==> src/rtl/afisare_multiplexata_n.sv <==
// Time-multiplexed driver for an N-digit 7-segment display.
//
// Scans one digit per slot of PRESCALE clocks. The first BLANK_CYCLES of every slot
// keep all digits off to avoid ghosting. Displayed content is captured once per
// frame, so a frame never mixes old and new content. Turn markers and dashes can
// blink with a half-period of BLINK_FRAMES frames.
//
// Ports:
//   clock          system clock, rising edge
//   reset_n        asynchronous active-low reset
//   semnal_stanga  left turn indication
//   semnal_dreapta right turn indication
//   stop           stop condition (highest priority)
//   cifra_zeci     tens BCD digit
//   cifra_unitati  units BCD digit
//   blink_en       enable blinking of markers/dashes in turn modes
//   digit_sel      one-hot digit enable, bit 0 = leftmost digit
//   seg            segments {a,b,c,d,e,f,g}
//   frame_tick     one-cycle pulse at each frame boundary
module afisare_multiplexata_n #(
  parameter int unsigned NUM_DIGITS      = 4,
  parameter int unsigned PRESCALE        = 1024,
  parameter int unsigned BLANK_CYCLES    = 16,
  parameter int unsigned BLINK_FRAMES    = 128,
  parameter bit          SEG_ACTIVE_LOW  = 1'b1,
  parameter bit          DIG_ACTIVE_HIGH = 1'b1
) (
  input  logic                  clock,
  input  logic                  reset_n,
  input  logic                  semnal_stanga,
  input  logic                  semnal_dreapta,
  input  logic                  stop,
  input  logic [3:0]            cifra_zeci,
  input  logic [3:0]            cifra_unitati,
  input  logic                  blink_en,
  output logic [NUM_DIGITS-1:0] digit_sel,
  output logic [6:0]            seg,
  output logic                  frame_tick
);

  localparam int unsigned PW = (PRESCALE > 1) ? $clog2(PRESCALE) : 1;
  localparam int unsigned SW = (NUM_DIGITS > 1) ? $clog2(NUM_DIGITS) : 1;
  localparam int unsigned BW = (BLINK_FRAMES > 1) ? $clog2(BLINK_FRAMES) : 1;

  localparam logic [PW-1:0] PrescLast = PW'(PRESCALE - 1);
  localparam logic [SW-1:0] SlotLast  = SW'(NUM_DIGITS - 1);
  localparam logic [BW-1:0] BlinkLast = BW'(BLINK_FRAMES - 1);

  localparam logic [6:0]            SegBlank = SEG_ACTIVE_LOW ? 7'h7f : 7'h00;
  localparam logic [NUM_DIGITS-1:0] DigOff   = DIG_ACTIVE_HIGH ? '0 : '1;

  localparam logic [3:0] CodeAll   = 4'd8;
  localparam logic [3:0] CodeRight = 4'd10;
  localparam logic [3:0] CodeLeft  = 4'd11;
  localparam logic [3:0] CodeDash  = 4'd12;
  localparam logic [3:0] CodeBlank = 4'd13;

  // Segments lit (active-high) for a glyph code, {a,b,c,d,e,f,g}.
  function automatic logic [6:0] glyph_lit(input logic [3:0] code);
    logic [6:0] lit;
    case (code)
      4'd0:    lit = 7'b1111110;
      4'd1:    lit = 7'b0110000;
      4'd2:    lit = 7'b1101101;
      4'd3:    lit = 7'b1111001;
      4'd4:    lit = 7'b0110011;
      4'd5:    lit = 7'b1011011;
      4'd6:    lit = 7'b1011111;
      4'd7:    lit = 7'b1110000;
      4'd8:    lit = 7'b1111111;
      4'd9:    lit = 7'b1111011;
      4'd10:   lit = 7'b1111001;
      4'd11:   lit = 7'b1001111;
      4'd12:   lit = 7'b0000001;
      default: lit = 7'b0000000;
    endcase
    return lit;
  endfunction

  logic [PW-1:0]         presc_q, presc_d;
  logic [SW-1:0]         slot_q, slot_d;
  logic [BW-1:0]         blink_cnt_q, blink_cnt_d;
  logic                  phase_on_q, phase_on_d;
  logic [3:0]            content_q [NUM_DIGITS];
  logic [3:0]            content_d [NUM_DIGITS];
  logic                  blink_flag_q, blink_flag_d;
  logic [NUM_DIGITS-1:0] dig_q, dig_d;
  logic [6:0]            seg_q, seg_d;
  logic                  frame_end;

  // Scan counters.
  always_comb begin
    presc_d   = presc_q + 1'b1;
    slot_d    = slot_q;
    frame_end = 1'b0;
    if (presc_q == PrescLast) begin
      presc_d = '0;
      if (slot_q == SlotLast) begin
        slot_d    = '0;
        frame_end = 1'b1;
      end else begin
        slot_d = slot_q + 1'b1;
      end
    end
  end

  // Blink phase advances once per frame.
  always_comb begin
    blink_cnt_d = blink_cnt_q;
    phase_on_d  = phase_on_q;
    if (frame_end) begin
      if (blink_cnt_q == BlinkLast) begin
        blink_cnt_d = '0;
        phase_on_d  = ~phase_on_q;
      end else begin
        blink_cnt_d = blink_cnt_q + 1'b1;
      end
    end
  end

  // Content snapshot, taken only on the frame boundary.
  always_comb begin
    logic [3:0] tens_code, units_code;
    tens_code    = (cifra_zeci > 4'd9) ? CodeDash : cifra_zeci;
    units_code   = (cifra_unitati > 4'd9) ? CodeDash : cifra_unitati;
    content_d    = content_q;
    blink_flag_d = blink_flag_q;
    if (frame_end) begin
      blink_flag_d = blink_en & ~stop & (semnal_stanga | semnal_dreapta);
      for (int unsigned i = 0; i < NUM_DIGITS; i++) begin
        if (stop) begin
          content_d[i] = CodeAll;
        end else if (semnal_stanga && semnal_dreapta) begin
          content_d[i] = CodeDash;
        end else if (semnal_stanga) begin
          content_d[i] = (i == 0) ? CodeLeft : CodeDash;
        end else if (semnal_dreapta) begin
          content_d[i] = (i == NUM_DIGITS - 1) ? CodeRight : CodeDash;
        end else if (i == NUM_DIGITS / 2 - 1) begin
          content_d[i] = tens_code;
        end else if (i == NUM_DIGITS / 2) begin
          content_d[i] = units_code;
        end else begin
          content_d[i] = CodeBlank;
        end
      end
    end
  end

  // Output stage: decoded from the current scan state, registered one cycle later.
  always_comb begin
    logic [3:0]            code;
    logic [6:0]            lit;
    logic [NUM_DIGITS-1:0] onehot;
    code = content_q[slot_q];
    if (blink_flag_q && !phase_on_q) begin
      code = CodeBlank;
    end
    lit    = glyph_lit(code);
    onehot = '0;
    onehot[slot_q] = 1'b1;
    if (32'(presc_q) < BLANK_CYCLES) begin
      dig_d = DigOff;
      seg_d = SegBlank;
    end else begin
      dig_d = DIG_ACTIVE_HIGH ? onehot : ~onehot;
      seg_d = SEG_ACTIVE_LOW ? ~lit : lit;
    end
  end

  always_ff @(posedge clock or negedge reset_n) begin
    if (!reset_n) begin
      presc_q      <= '0;
      slot_q       <= '0;
      blink_cnt_q  <= '0;
      phase_on_q   <= 1'b1;
      blink_flag_q <= 1'b0;
      for (int unsigned i = 0; i < NUM_DIGITS; i++) begin
        content_q[i] <= CodeBlank;
      end
      dig_q        <= DigOff;
      seg_q        <= SegBlank;
    end else begin
      presc_q      <= presc_d;
      slot_q       <= slot_d;
      blink_cnt_q  <= blink_cnt_d;
      phase_on_q   <= phase_on_d;
      blink_flag_q <= blink_flag_d;
      content_q    <= content_d;
      dig_q        <= dig_d;
      seg_q        <= seg_d;
    end
  end

  assign digit_sel  = dig_q;
  assign seg        = seg_q;
  assign frame_tick = frame_end;

endmodule

==> config.mk <==
export PLATFORM = asap7
export DESIGN_NAME = afisare_multiplexata_n
export DESIGN_NICKNAME = d
export VERILOG_FILES = /design/src/rtl/afisare_multiplexata_n.sv
export SDC_FILE = /design/constraint.sdc
export NUM_CORES = 1
export LEC_CHECK = 0
export ABC_AREA = 1
export BUFFER_PORTS_ARGS = -buffer_cell BUFx3_ASAP7_75t_R
export CAP_MARGIN = 20
export CORE_MARGIN = 1
export CORE_UTILIZATION = 50
export CORNER = TC
export DETAILED_ROUTE_END_ITERATION = 6
export GPL_ROUTABILITY_DRIVEN = 0
export MAX_ROUTING_LAYER = M5
export PLACE_DENSITY_LB_ADDON = 0.08
export SETUP_SLACK_MARGIN = 5.0
export SLEW_MARGIN = 40
export SYNTH_ARGS = -nofsm -noshare
export SYNTH_HDL_FRONTEND = slang
export SYNTH_SLANG_ARGS = --single-unit
==> constraint.sdc <==
# times in ps, capacitances in fF
create_clock -name clock -period 280 [get_ports clock]
set_input_delay 28 -clock clock [delete_from_list [all_inputs] [get_ports clock]]
set_output_delay 28 -clock clock [all_outputs]
set_load 10 [all_outputs]
* After elaboration in Yosys (flattened, before gate mapping) *
Memories as Yosys holds them, arrays and structs flattened.
Index checks and enable logic that the tools add are counted.

operators by class
  $add $sub $neg = 3
  order comparisons = 6
  equality and inequality tests = 3
  mux-type cells = 31
  bitwise logic cells = 7
  reductions and logical operators = 5

operator list
  cell                                                                                 number
  4-bit 2-to-1 mux                                                                     14
  3-bit 2-to-1 mux                                                                     7
  7-bit 2-to-1 mux                                                                     2
  10-bit by 1-bit adder with 10-bit output, second input constant                      1
  10-bit equality test, second input constant                                          1
  10-bit by 5-bit less-than comparator with 1-bit output, second input constant        1
  10-bit 2-to-1 mux                                                                    1
  4-bit binary-select mux with 2-bit select                                            1
  4-bit greater-than comparator, second input constant                                 2
  7-bit by 1-bit adder with 7-bit output, second input constant                        1
  7-bit equality test, second input constant                                           1
  7-bit inverter                                                                       1
  1-bit 2-to-1 mux                                                                     4
  3-bit greater-or-equal comparator, second input constant                             1
  1-bit logical AND                                                                    3
  2-bit by 3-bit less-than comparator with 1-bit output, second input constant         1
  2-bit inverter with 3-bit output                                                     1
  2-bit by 1-bit adder with 2-bit output, second input constant                        1
  1-bit bitwise AND                                                                    2
  1-bit demux with 2-bit select                                                        1
  2-bit equality test, second input constant                                           1
  2-bit by 1-bit greater-or-equal comparator with 1-bit output, second input constant  1
  2-bit 2-to-1 mux                                                                     1
  1-bit inverter                                                                       2
  3 further kinds                                                                      3

word-level totals
  flip-flop bits (word level) = 48
  ROM bits = 112
  input bits = 14
  logic and storage cells = 67
  memories = 1

memories
  name              depth  width  read ports  clocked after Yosys merged registers in  wr ports  RTL line  RTL
  (name not given)  16     7      1           0                                        0         61        case (code)

* Logic depth before layout (Yosys ltp) *
Gate-level depths: netlist (run 1).
An unclocked memory read counts as a cell.

  depth in word-level cells = 8
  gate-level depth with buffers = 9

* Worst setup path before layout (run 1) *
No wires, ideal clock.

  kind = register to register
  from = register slot_q[0]
  to = register seg_q[5] (netlist: seg[5])
  data arrival time = 246.2 ps
  slack = 6.7 ps
  stages on the path, launching flop included = 8
  period minus slack after synthesis = 273.3 ps
  path through = DFFASRHQNx1 -> INVx3 -> NAND2x1 -> AOI21x1 -> NOR3x1 -> NAND2x1 -> AOI21x1 -> OAI21x1

between the ends
  cells in the longest elaborated chain, start to end = 8

ends and longest elaborated chain
  element                                                 RTL line  RTL
  start, declared                                         81        logic [SW-1:0] slot_q, slot_d;
  start signal, assigned                                  185       slot_q <= slot_d;
  2-bit inverter with 3-bit output (not written as such)  155       code = content_q[slot_q];
  4-bit binary-select mux with 2-bit select               155
  4-bit 2-to-1 mux (not written as such) (2 in series)    155
  4-bit 2-to-1 mux                                        156       if (blink_flag_q && !phase_on_q) begin
  memory read 16 x 7 bit                                  n/a
  7-bit inverter                                          167       seg_d = SEG_ACTIVE_LOW ? ~lit : lit;
  7-bit 2-to-1 mux                                        162       if (32'(presc_q) < BLANK_CYCLES) begin
  net seg_d[5]                                            88        logic [6:0] seg_q, seg_d;
  end signal, assigned                                    182       seg_q <= SegBlank;
  end signal, assigned                                    191       seg_q <= seg_d;
  end, declared                                           88

The timed path passes the listed nets, and every way through them passes these cells. The select of a mux whose other input is x is not followed.
A chain may end at the register's enable or synchronous reset.

* Worst setup path after layout (run 1) *
  from = register presc_q[5]
  to = output frame_tick

between the ends
  cells in the longest elaborated chain, start to end = 2

ends and longest elaborated chain
  element                 RTL line  RTL
  start, declared         80        logic [PW-1:0] presc_q, presc_d;
  start signal, assigned  184       presc_q <= presc_d;
  10-bit equality test    96        if (presc_q == PrescLast) begin
  1-bit 2-to-1 mux        96
  end, declared           38        output logic frame_tick

No other way between the ends.

==> PnR_summary.wiki, run 1 <==
{| class="wikitable"
! Metric !! Value
|-
| Buffer levels on the longest clock path || 2
|-
| Area of the multi-input gates || 18.3 sq um
|-
| Final clock skew || 6.78 ps
|-
| Most common cell in the netlist || DFFASRHQNx1
|-
| Pin count of the biggest net entering global routing || 47
|-
| Max-Cap Viols || 0
|-
| Post-synthesis compound-gate area fraction || 15.1%
|-
| Wire length of the first global-routing pass || 990 um
|-
| Routed via count || 2,392
|-
| Top cells by count, synth || DFFASRHQNx1 (46), INVx1 (44), NAND2x1 (35)
|-
| First-pass detailed-route iteration total || 3
|-
| Total detailed-routing wirelength || 571 um
|-
| I/O pin count || 26
|-
| Min-delay worst type || primary input to async pin
|-
| Cell accounting for the most synthesized area || DFFASRHQNx1
|-
| Share of layout cells above drive strength 1 || 33.4%
|-
| Die area || 116 sq um
|-
| Horizontal extent of the die || 10.8 um
|-
| Number of nets at the end of the flow || 381
|-
| Later-pin clock latency in the skew report || 57 ps
|-
| Post-Place Setup Slack || 2.84 ps
|-
| Fraction of the mapped netlist area in adder cells || 0%
|-
| Area used by sequential logic in the layout || 17.4 sq um
|-
| Fillers || 391
|-
| Share of synthesized area occupied by flip-flops and latches || 45.5%
|-
| Clock tree from TritonCTS || done
|-
| Biggest fanout along the worst timing path || 3
|-
| Violated checks || negative setup slack
|-
| Proportion of register bits with asynchronous set or reset after synthesis || 100%
|-
| Run status || complete, but fails checks
|-
| Core Region || 75.1 sq um
|-
| Clock tree root driver cell || BUFx2
|-
| Warnings, synthesis || 1
|-
| Count of antenna-violating nets left after detailed routing || 0
|-
| Starting Density || 51.0%
|-
| Inserted Clock Buffers || 5
|-
| Fmax achieved || 3470 MHz
|-
| Portion of the clock cycle consumed by the worst path in the final layout || 103%
|-
| Post-synthesis xor/xnor area fraction || 4.18%
|-
| Sum of overflow across all layers after global routing || 0
|-
| Total setup violations reported at the end of the flow || 11
|-
| Total of buffers placed on input and output ports || 25
|-
| Largest family of logic cells by synthesized area || simple AND/OR/NAND/NOR gates
|-
| Worst-path clk slew || 40 ps
|-
| Number of standard cells after synthesis || 263
|-
| Worst setup EP type || output pin
|-
| Worst Path Class, Setup || flip-flop to output pin
|-
| Standby leakage power || 43.8 nW
|-
| Worst Tran Pin Value || 166 ps
|-
| Number of synthesized register bits || 46
|-
| Data arrival time of the critical path || 260 ps
|-
| Netlist cell types || 29
|-
| Detailed-route vias per instance || 5.54
|-
| Overall Global Routing Usage || 8.71%
|-
| Die height || 10.8 um
|-
| Cell area after technology mapping || 38.3 sq um
|-
| Worst Setup Slack, final || -8.41 ps
|-
| Syn avg cell area || 0.146 sq um
|-
| Fraction of post-synthesis cell area in the top cell type by area || 45.5%
|-
| ANT cells || 0
|-
| Starting DRT DRC Count || 34
|-
| Area overhead of the layout relative to synthesis || 28.4%
|-
| Top post-synthesis cells by area || DFFASRHQNx1 (45%), NAND2x1 (8.0%), NOR2x1 (6.8%)
|-
| Detailed placement HPWL || 416 um
|-
| Data required time of the worst path || 252 ps
|-
| Share of synthesized cell area in and, or, nand and nor gates || 25.9%
|-
| Rows || 32
|-
| Final count of pins violating max slew || 0
|-
| Hold WS || 2.94 ps
|-
| Most used flip-flop cell after synthesis || DFFASRHQNx1
|-
| Power density of the placed cells || 6000 nW/um^2
|-
| RSZ-0062 raised after global routing || yes
|-
| Hold violation total from the final report || 0
|-
| Total number of clock tree sinks || 46
|-
| Final routed wire length divided by cell count || 1.32 um
|-
| Via count of the first global-routing pass || 2,241
|-
| Relative slew margins || 48.2%
|-
| Level count of the clock H-tree || 2
|-
| Worst supply voltage drop on vdd || 2.53 mV
|-
| Final min period || 288 ps
|-
| Final core area utilization || 65.5%
|-
| DRC || 0
|-
| Startpoint type of the worst setup path || flip-flop
|}
==> cell type report <==
class / instances / share of cell area (%)
Tie cell: 46 / 4.09
Inverter: 50 / 5.18
Clock inverter: 1 / 0.207
Clock buffer: 7 / 1.30
Timing Repair Buffer: 57 / 12.9
Multi-Input combinational cell: 161 / 37.1
Sequential cell: 46 / 35.4
Tap cell: 64 / 3.79
==> registers in the layout (all words and copies together), names as in the netlist <==
register and flops:
content_q 14, blink_flag_q 1, slot_q 2, presc_q 10, digit_sel 4, blink_cnt_q 7
phase_on_q 1, seg 7
==> worst paths after layout <==
| path | startpoint | to | slack, ps | cells after the start |
|---|---|---|---|---|
| min | reset_n | presc_q[5]$_DFF_PN0_ | 3 | 2 |
| max | presc_q[5]$_DFF_PN0_ | frame_tick | -8 | 6 |
| min reg2reg | blink_cnt_q[4]$_DFFE_PN0P_ | blink_cnt_q[4]$_DFFE_PN0P_ | 55 | 1 |
| max reg2reg | presc_q[5]$_DFF_PN0_ | phase_on_q$_DFFE_PN1P_ | -4 | 8 |
| max in group asynchronous | reset_n | content_q[0]$_DFFE_PN1P_ | 191 | 2 |
| min in group clock | cifra_zeci[0] | content_q[8]$_DFFE_PN1P_ | 3 | 4 |
==> layout by cell type (no fill, tap or decap) <==
cell / instances
XOR2x2: 10
NAND2x2: 16
AND4x1: 1
BUFx2: 12
BUFx12f: 8
INVx5: 2
NOR2x1: 23
AND2x4: 3
NOR3x1: 1
INVx8: 2
OAI21x1: 22
OR3x1: 3
AO21x1: 9
INVx1: 43
NAND3x1: 2
BUFx3: 42
OA21x2: 5
INVx4: 1
DFFASRHQNx1: 46
BUFx6f: 1
NOR3x2: 1
TIEHIx1: 46
AND3x1: 7
NAND2x1: 26
AOI21x1: 15
INVx2: 2
NOR2x2: 8
AOI211x1: 1
AND2x2: 7
INVx3: 1
BUFx10: 1
NAND3x2: 1
==> per-stage QoR <==
| step | std cells | power [mW] | setup TNS (ps) | cell area [sq um] |
|---|---|---|---|---|
| floorplan | 308 | 0.178 | 0 | 40.3 |
| finish | 432 | 0.295 | -28.7 | 49.2 |
| detailed placement | 404 | 0.195 | 0 | 44.5 |
| global route | 432 | 0.304 | -239 | 49.2 |
| CTS | 428 | 0.296 | -125 | 48.1 |
| global placement | 404 | 0.194 | 0 | 44.5 |
==> cells by family (layout without fill, tap and decap cells) <==
| logic type | count (synthesis) | in the layout |
|---|---|---|
| xor+xnor | 10 | 10 |
| simple gates | 99 | 99 |
| buf+inv | 55 | 115 |
| compound gates | 52 | 52 |
| flops | 46 | 46 |
| other cells | 1 | 46 |
==> where the power goes <==
| part | switching (mW) | internal, mW |
|---|---|---|
| clock | 0.0643 | 0.0391 |
| combinational | 0.0379 | 0.0180 |
| sequential | 0.00119 | 0.135 |
| total | 0.103 | 0.192 |
==> repair_timing <==
item	in CTS	in global routing
endpoints found under the hold margin	33	1
resized for setup	27	14
setup buffers	8	3
setup endpoints to repair	13	27
pin swaps	10	4
gates cloned	3	0
hold buffers	5	1
==> layer usage <==
metal,routed length (um),part of all wire (%),GRT usage (%)
M7,0,0,-
M6,0,0,-
M5,14,2.5,1.83
M4,34,6.0,1.79
M3,291,51,13.7
M2,229,40,15.3
==> worst max-delay path, stage by stage, from the launching register on <==
cell and delay (ps):
DFFASRHQNx1 74, NOR2x1 19, NAND3x1 27, NOR3x2 24, NAND3x2 27, INVx8 11, BUFx12f 20
Note: power is estimated with default switching activity, not from simulation.
==> run 2, diff against run 1 <==
- MAX_ROUTING_LAYER: M5 -> not set
==> PnR_summary.wiki, run 2 (synthesized netlist as in run 1, its figures left out) <==
{| class="wikitable"
! Metric !! Value
|-
| Fmax achieved || 3490 MHz
|-
| Final min period || 286 ps
|-
| Total detailed-routing wirelength || 577 um
|-
| Total of buffers placed on input and output ports || 25
|-
| Sum of overflow across all layers after global routing || 0
|-
| Final count of pins violating max slew || 0
|-
| Horizontal extent of the die || 10.8 um
|-
| ANT cells || 0
|-
| Fillers || 417
|-
| Portion of the clock cycle consumed by the worst path in the final layout || 102%
|-
| Min-delay worst type || primary input to flip-flop
|-
| Total setup violations reported at the end of the flow || 3
|-
| Overall Global Routing Usage || 6.98%
|-
| Detailed-route vias per instance || 5.41
|-
| Clock tree root driver cell || BUFx2
|-
| RSZ-0062 raised after global routing || yes
|-
| Violated checks || negative setup slack
|-
| Worst Path Class, Setup || flip-flop to output pin
|-
| Routed via count || 2,342
|-
| I/O pin count || 26
|-
| Final clock skew || 6.14 ps
|-
| Total number of clock tree sinks || 46
|-
| Final Power || 0.293 mW
|-
| Detailed placement HPWL || 420 um
|-
| Core Region || 75.1 sq um
|-
| Buffer levels on the longest clock path || 2
|-
| Max-Cap Viols || 0
|-
| Worst-path clk slew || 44 ps
|-
| Hold violation total from the final report || 0
|-
| Worst supply voltage drop on vdd || 2.57 mV
|-
| Highest-count cells in the layout ignoring fill and taps || DFFASRHQNx1 (46), TIEHIx1 (46), INVx1 (43), BUFx3 (43), NOR2x1 (29)
|-
| Worst Tran Pin Value || 162 ps
|-
| Power density of the placed cells || 6010 nW/um^2
|-
| Max FFs per register || 14
|-
| Standby leakage power || 42.4 nW
|-
| First-pass detailed-route iteration total || 2
|-
| Biggest fanout along the worst timing path || 3
|-
| Starting DRT DRC Count || 32
|-
| Final routed wire length divided by cell count || 1.33 um
|-
| Data required time of the worst path || 252 ps
|-
| Rows || 32
|-
| Hold WS || 2.54 ps
|-
| Relative slew margins || 49.3%
|-
| Startpoint type of the worst setup path || flip-flop
|-
| Later-pin clock latency in the skew report || 57 ps
|-
| Inserted Clock Buffers || 5
|-
| Starting Density || 51.0%
|-
| Worst setup EP type || output pin
|-
| Number of nets at the end of the flow || 382
|-
| Largest register by flop count || content_q
|-
| Area overhead of the layout relative to synthesis || 26.9%
|-
| Die height || 10.8 um
|-
| Run status || complete, but fails checks
|-
| Share of layout cells above drive strength 1 || 31.7%
|-
| Wire length of the first global-routing pass || 1020 um
|-
| Count of antenna-violating nets left after detailed routing || 0
|-
| DRC || 0
|-
| Leading registers by flop count || content_q x14, presc_q x10
|-
| Clock tree from TritonCTS || done
|-
| Die area || 116 sq um
|-
| Pin count of the biggest net entering global routing || 47
|-
| Via count of the first global-routing pass || 2,337
|-
| Worst Setup Slack, final || -6.25 ps
|-
| Level count of the clock H-tree || 2
|-
| Data arrival time of the critical path || 258 ps
|}
==> run 2: changes by cell type in the layout (fill, tap and decap cells not counted), sizes merged <==
| cell | before | now |
|---|---|---|
| BUF | 64 | 65 |
==> run 2: repair_timing <==
| item | 4_1_cts | 5_1_grt |
|---|---|---|
| hold buffers | 6 | 1 |
| hold endpoints to repair | 33 | 1 |
| cloned | 3 | 0 |
| resized for setup | 27 | 3 |
| setup buffers | 9 | 2 |
| endpoints found under the setup margin | 13 | 28 |
| pin swaps | 10 | 5 |
==> run 2: area by class of cell <==
| type | instances | area (sq um) | share of cell area [%] |
|---|---|---|---|
| sequential | 46 | 17.4 | 35.8 |
| clock buffer | 7 | 0.612 | 1.26 |
| multi-input combinational | 161 | 17.9 | 36.8 |
| timing repair buffer | 58 | 6.14 | 12.6 |
| clock inverter | 1 | 0.117 | 0.240 |
| tie | 46 | 2.01 | 4.13 |
| tap | 64 | 1.87 | 3.83 |
| inverter | 50 | 2.55 | 5.24 |
==> run 2: metrics by stage <==
| stage | setup slack [ps] | std cells | TNS [ps] | cell area (sq um) | utilization, % |
|---|---|---|---|---|---|
| global route | -22.6 | 433 | -216 | 48.7 | 64.8 |
| CTS | -21.4 | 430 | -164 | 48.2 | 64.2 |
| floorplan | 6.74 | 308 | 0 | 40.3 | - |
| global placement | 6.68 | 404 | 0 | 44.5 | 59.3 |
| detailed placement | 0.00769 | 404 | 0 | 44.5 | 59.3 |
| finish | -6.25 | 433 | -13.6 | 48.7 | 64.8 |
==> run 2: routing by layer <==
metal / share of wire, % / wire [um] / global-route usage [%] / vias to the layer above
M3: 51 / 295 / 14.5 / 82
M6: 0 / 0 / 0 / 0
M2: 39 / 223 / 15.4 / 1283
M7: 0 / 0 / 0 / -
M5: 2.8 / 16 / 2.01 / 0
M4: 7.3 / 42 / 2.26 / 14
M1: - / - / - / 963
==> run 2: final timing paths <==
check / end / startpoint / cells after the start / slack, ps
min in group asynchronous: presc_q[5]$_DFF_PN0_ / reset_n / 2 / 3
worst max-delay path: frame_tick / presc_q[5]$_DFF_PN0_ / 6 / -6
worst min-delay path: content_q[13]$_DFFE_PN0P_ / semnal_stanga / 4 / 3
worst min register to register: blink_cnt_q[2]$_DFFE_PN0P_ / blink_cnt_q[2]$_DFFE_PN0P_ / 1 / 55
worst max register to register: phase_on_q$_DFFE_PN1P_ / presc_q[5]$_DFF_PN0_ / 8 / -5
max in group asynchronous: content_q[4]$_DFFE_PN1P_ / reset_n / 2 / 195
==> run 2: power breakdown <==
group	switching, mW	internal, mW
Sequential	0.00117	0.135
Clock	0.0646	0.0363
Combinational	0.0377	0.0181
Total	0.103	0.189
==> run 2: critical path, cell delays in order (launching register included) <==
cell and delay [ps]:
DFFASRHQNx1 70, NOR2x1 25, NAND3x2 24, NOR3x2 21, NAND3x2 26, INVx8 11, BUFx12f 20
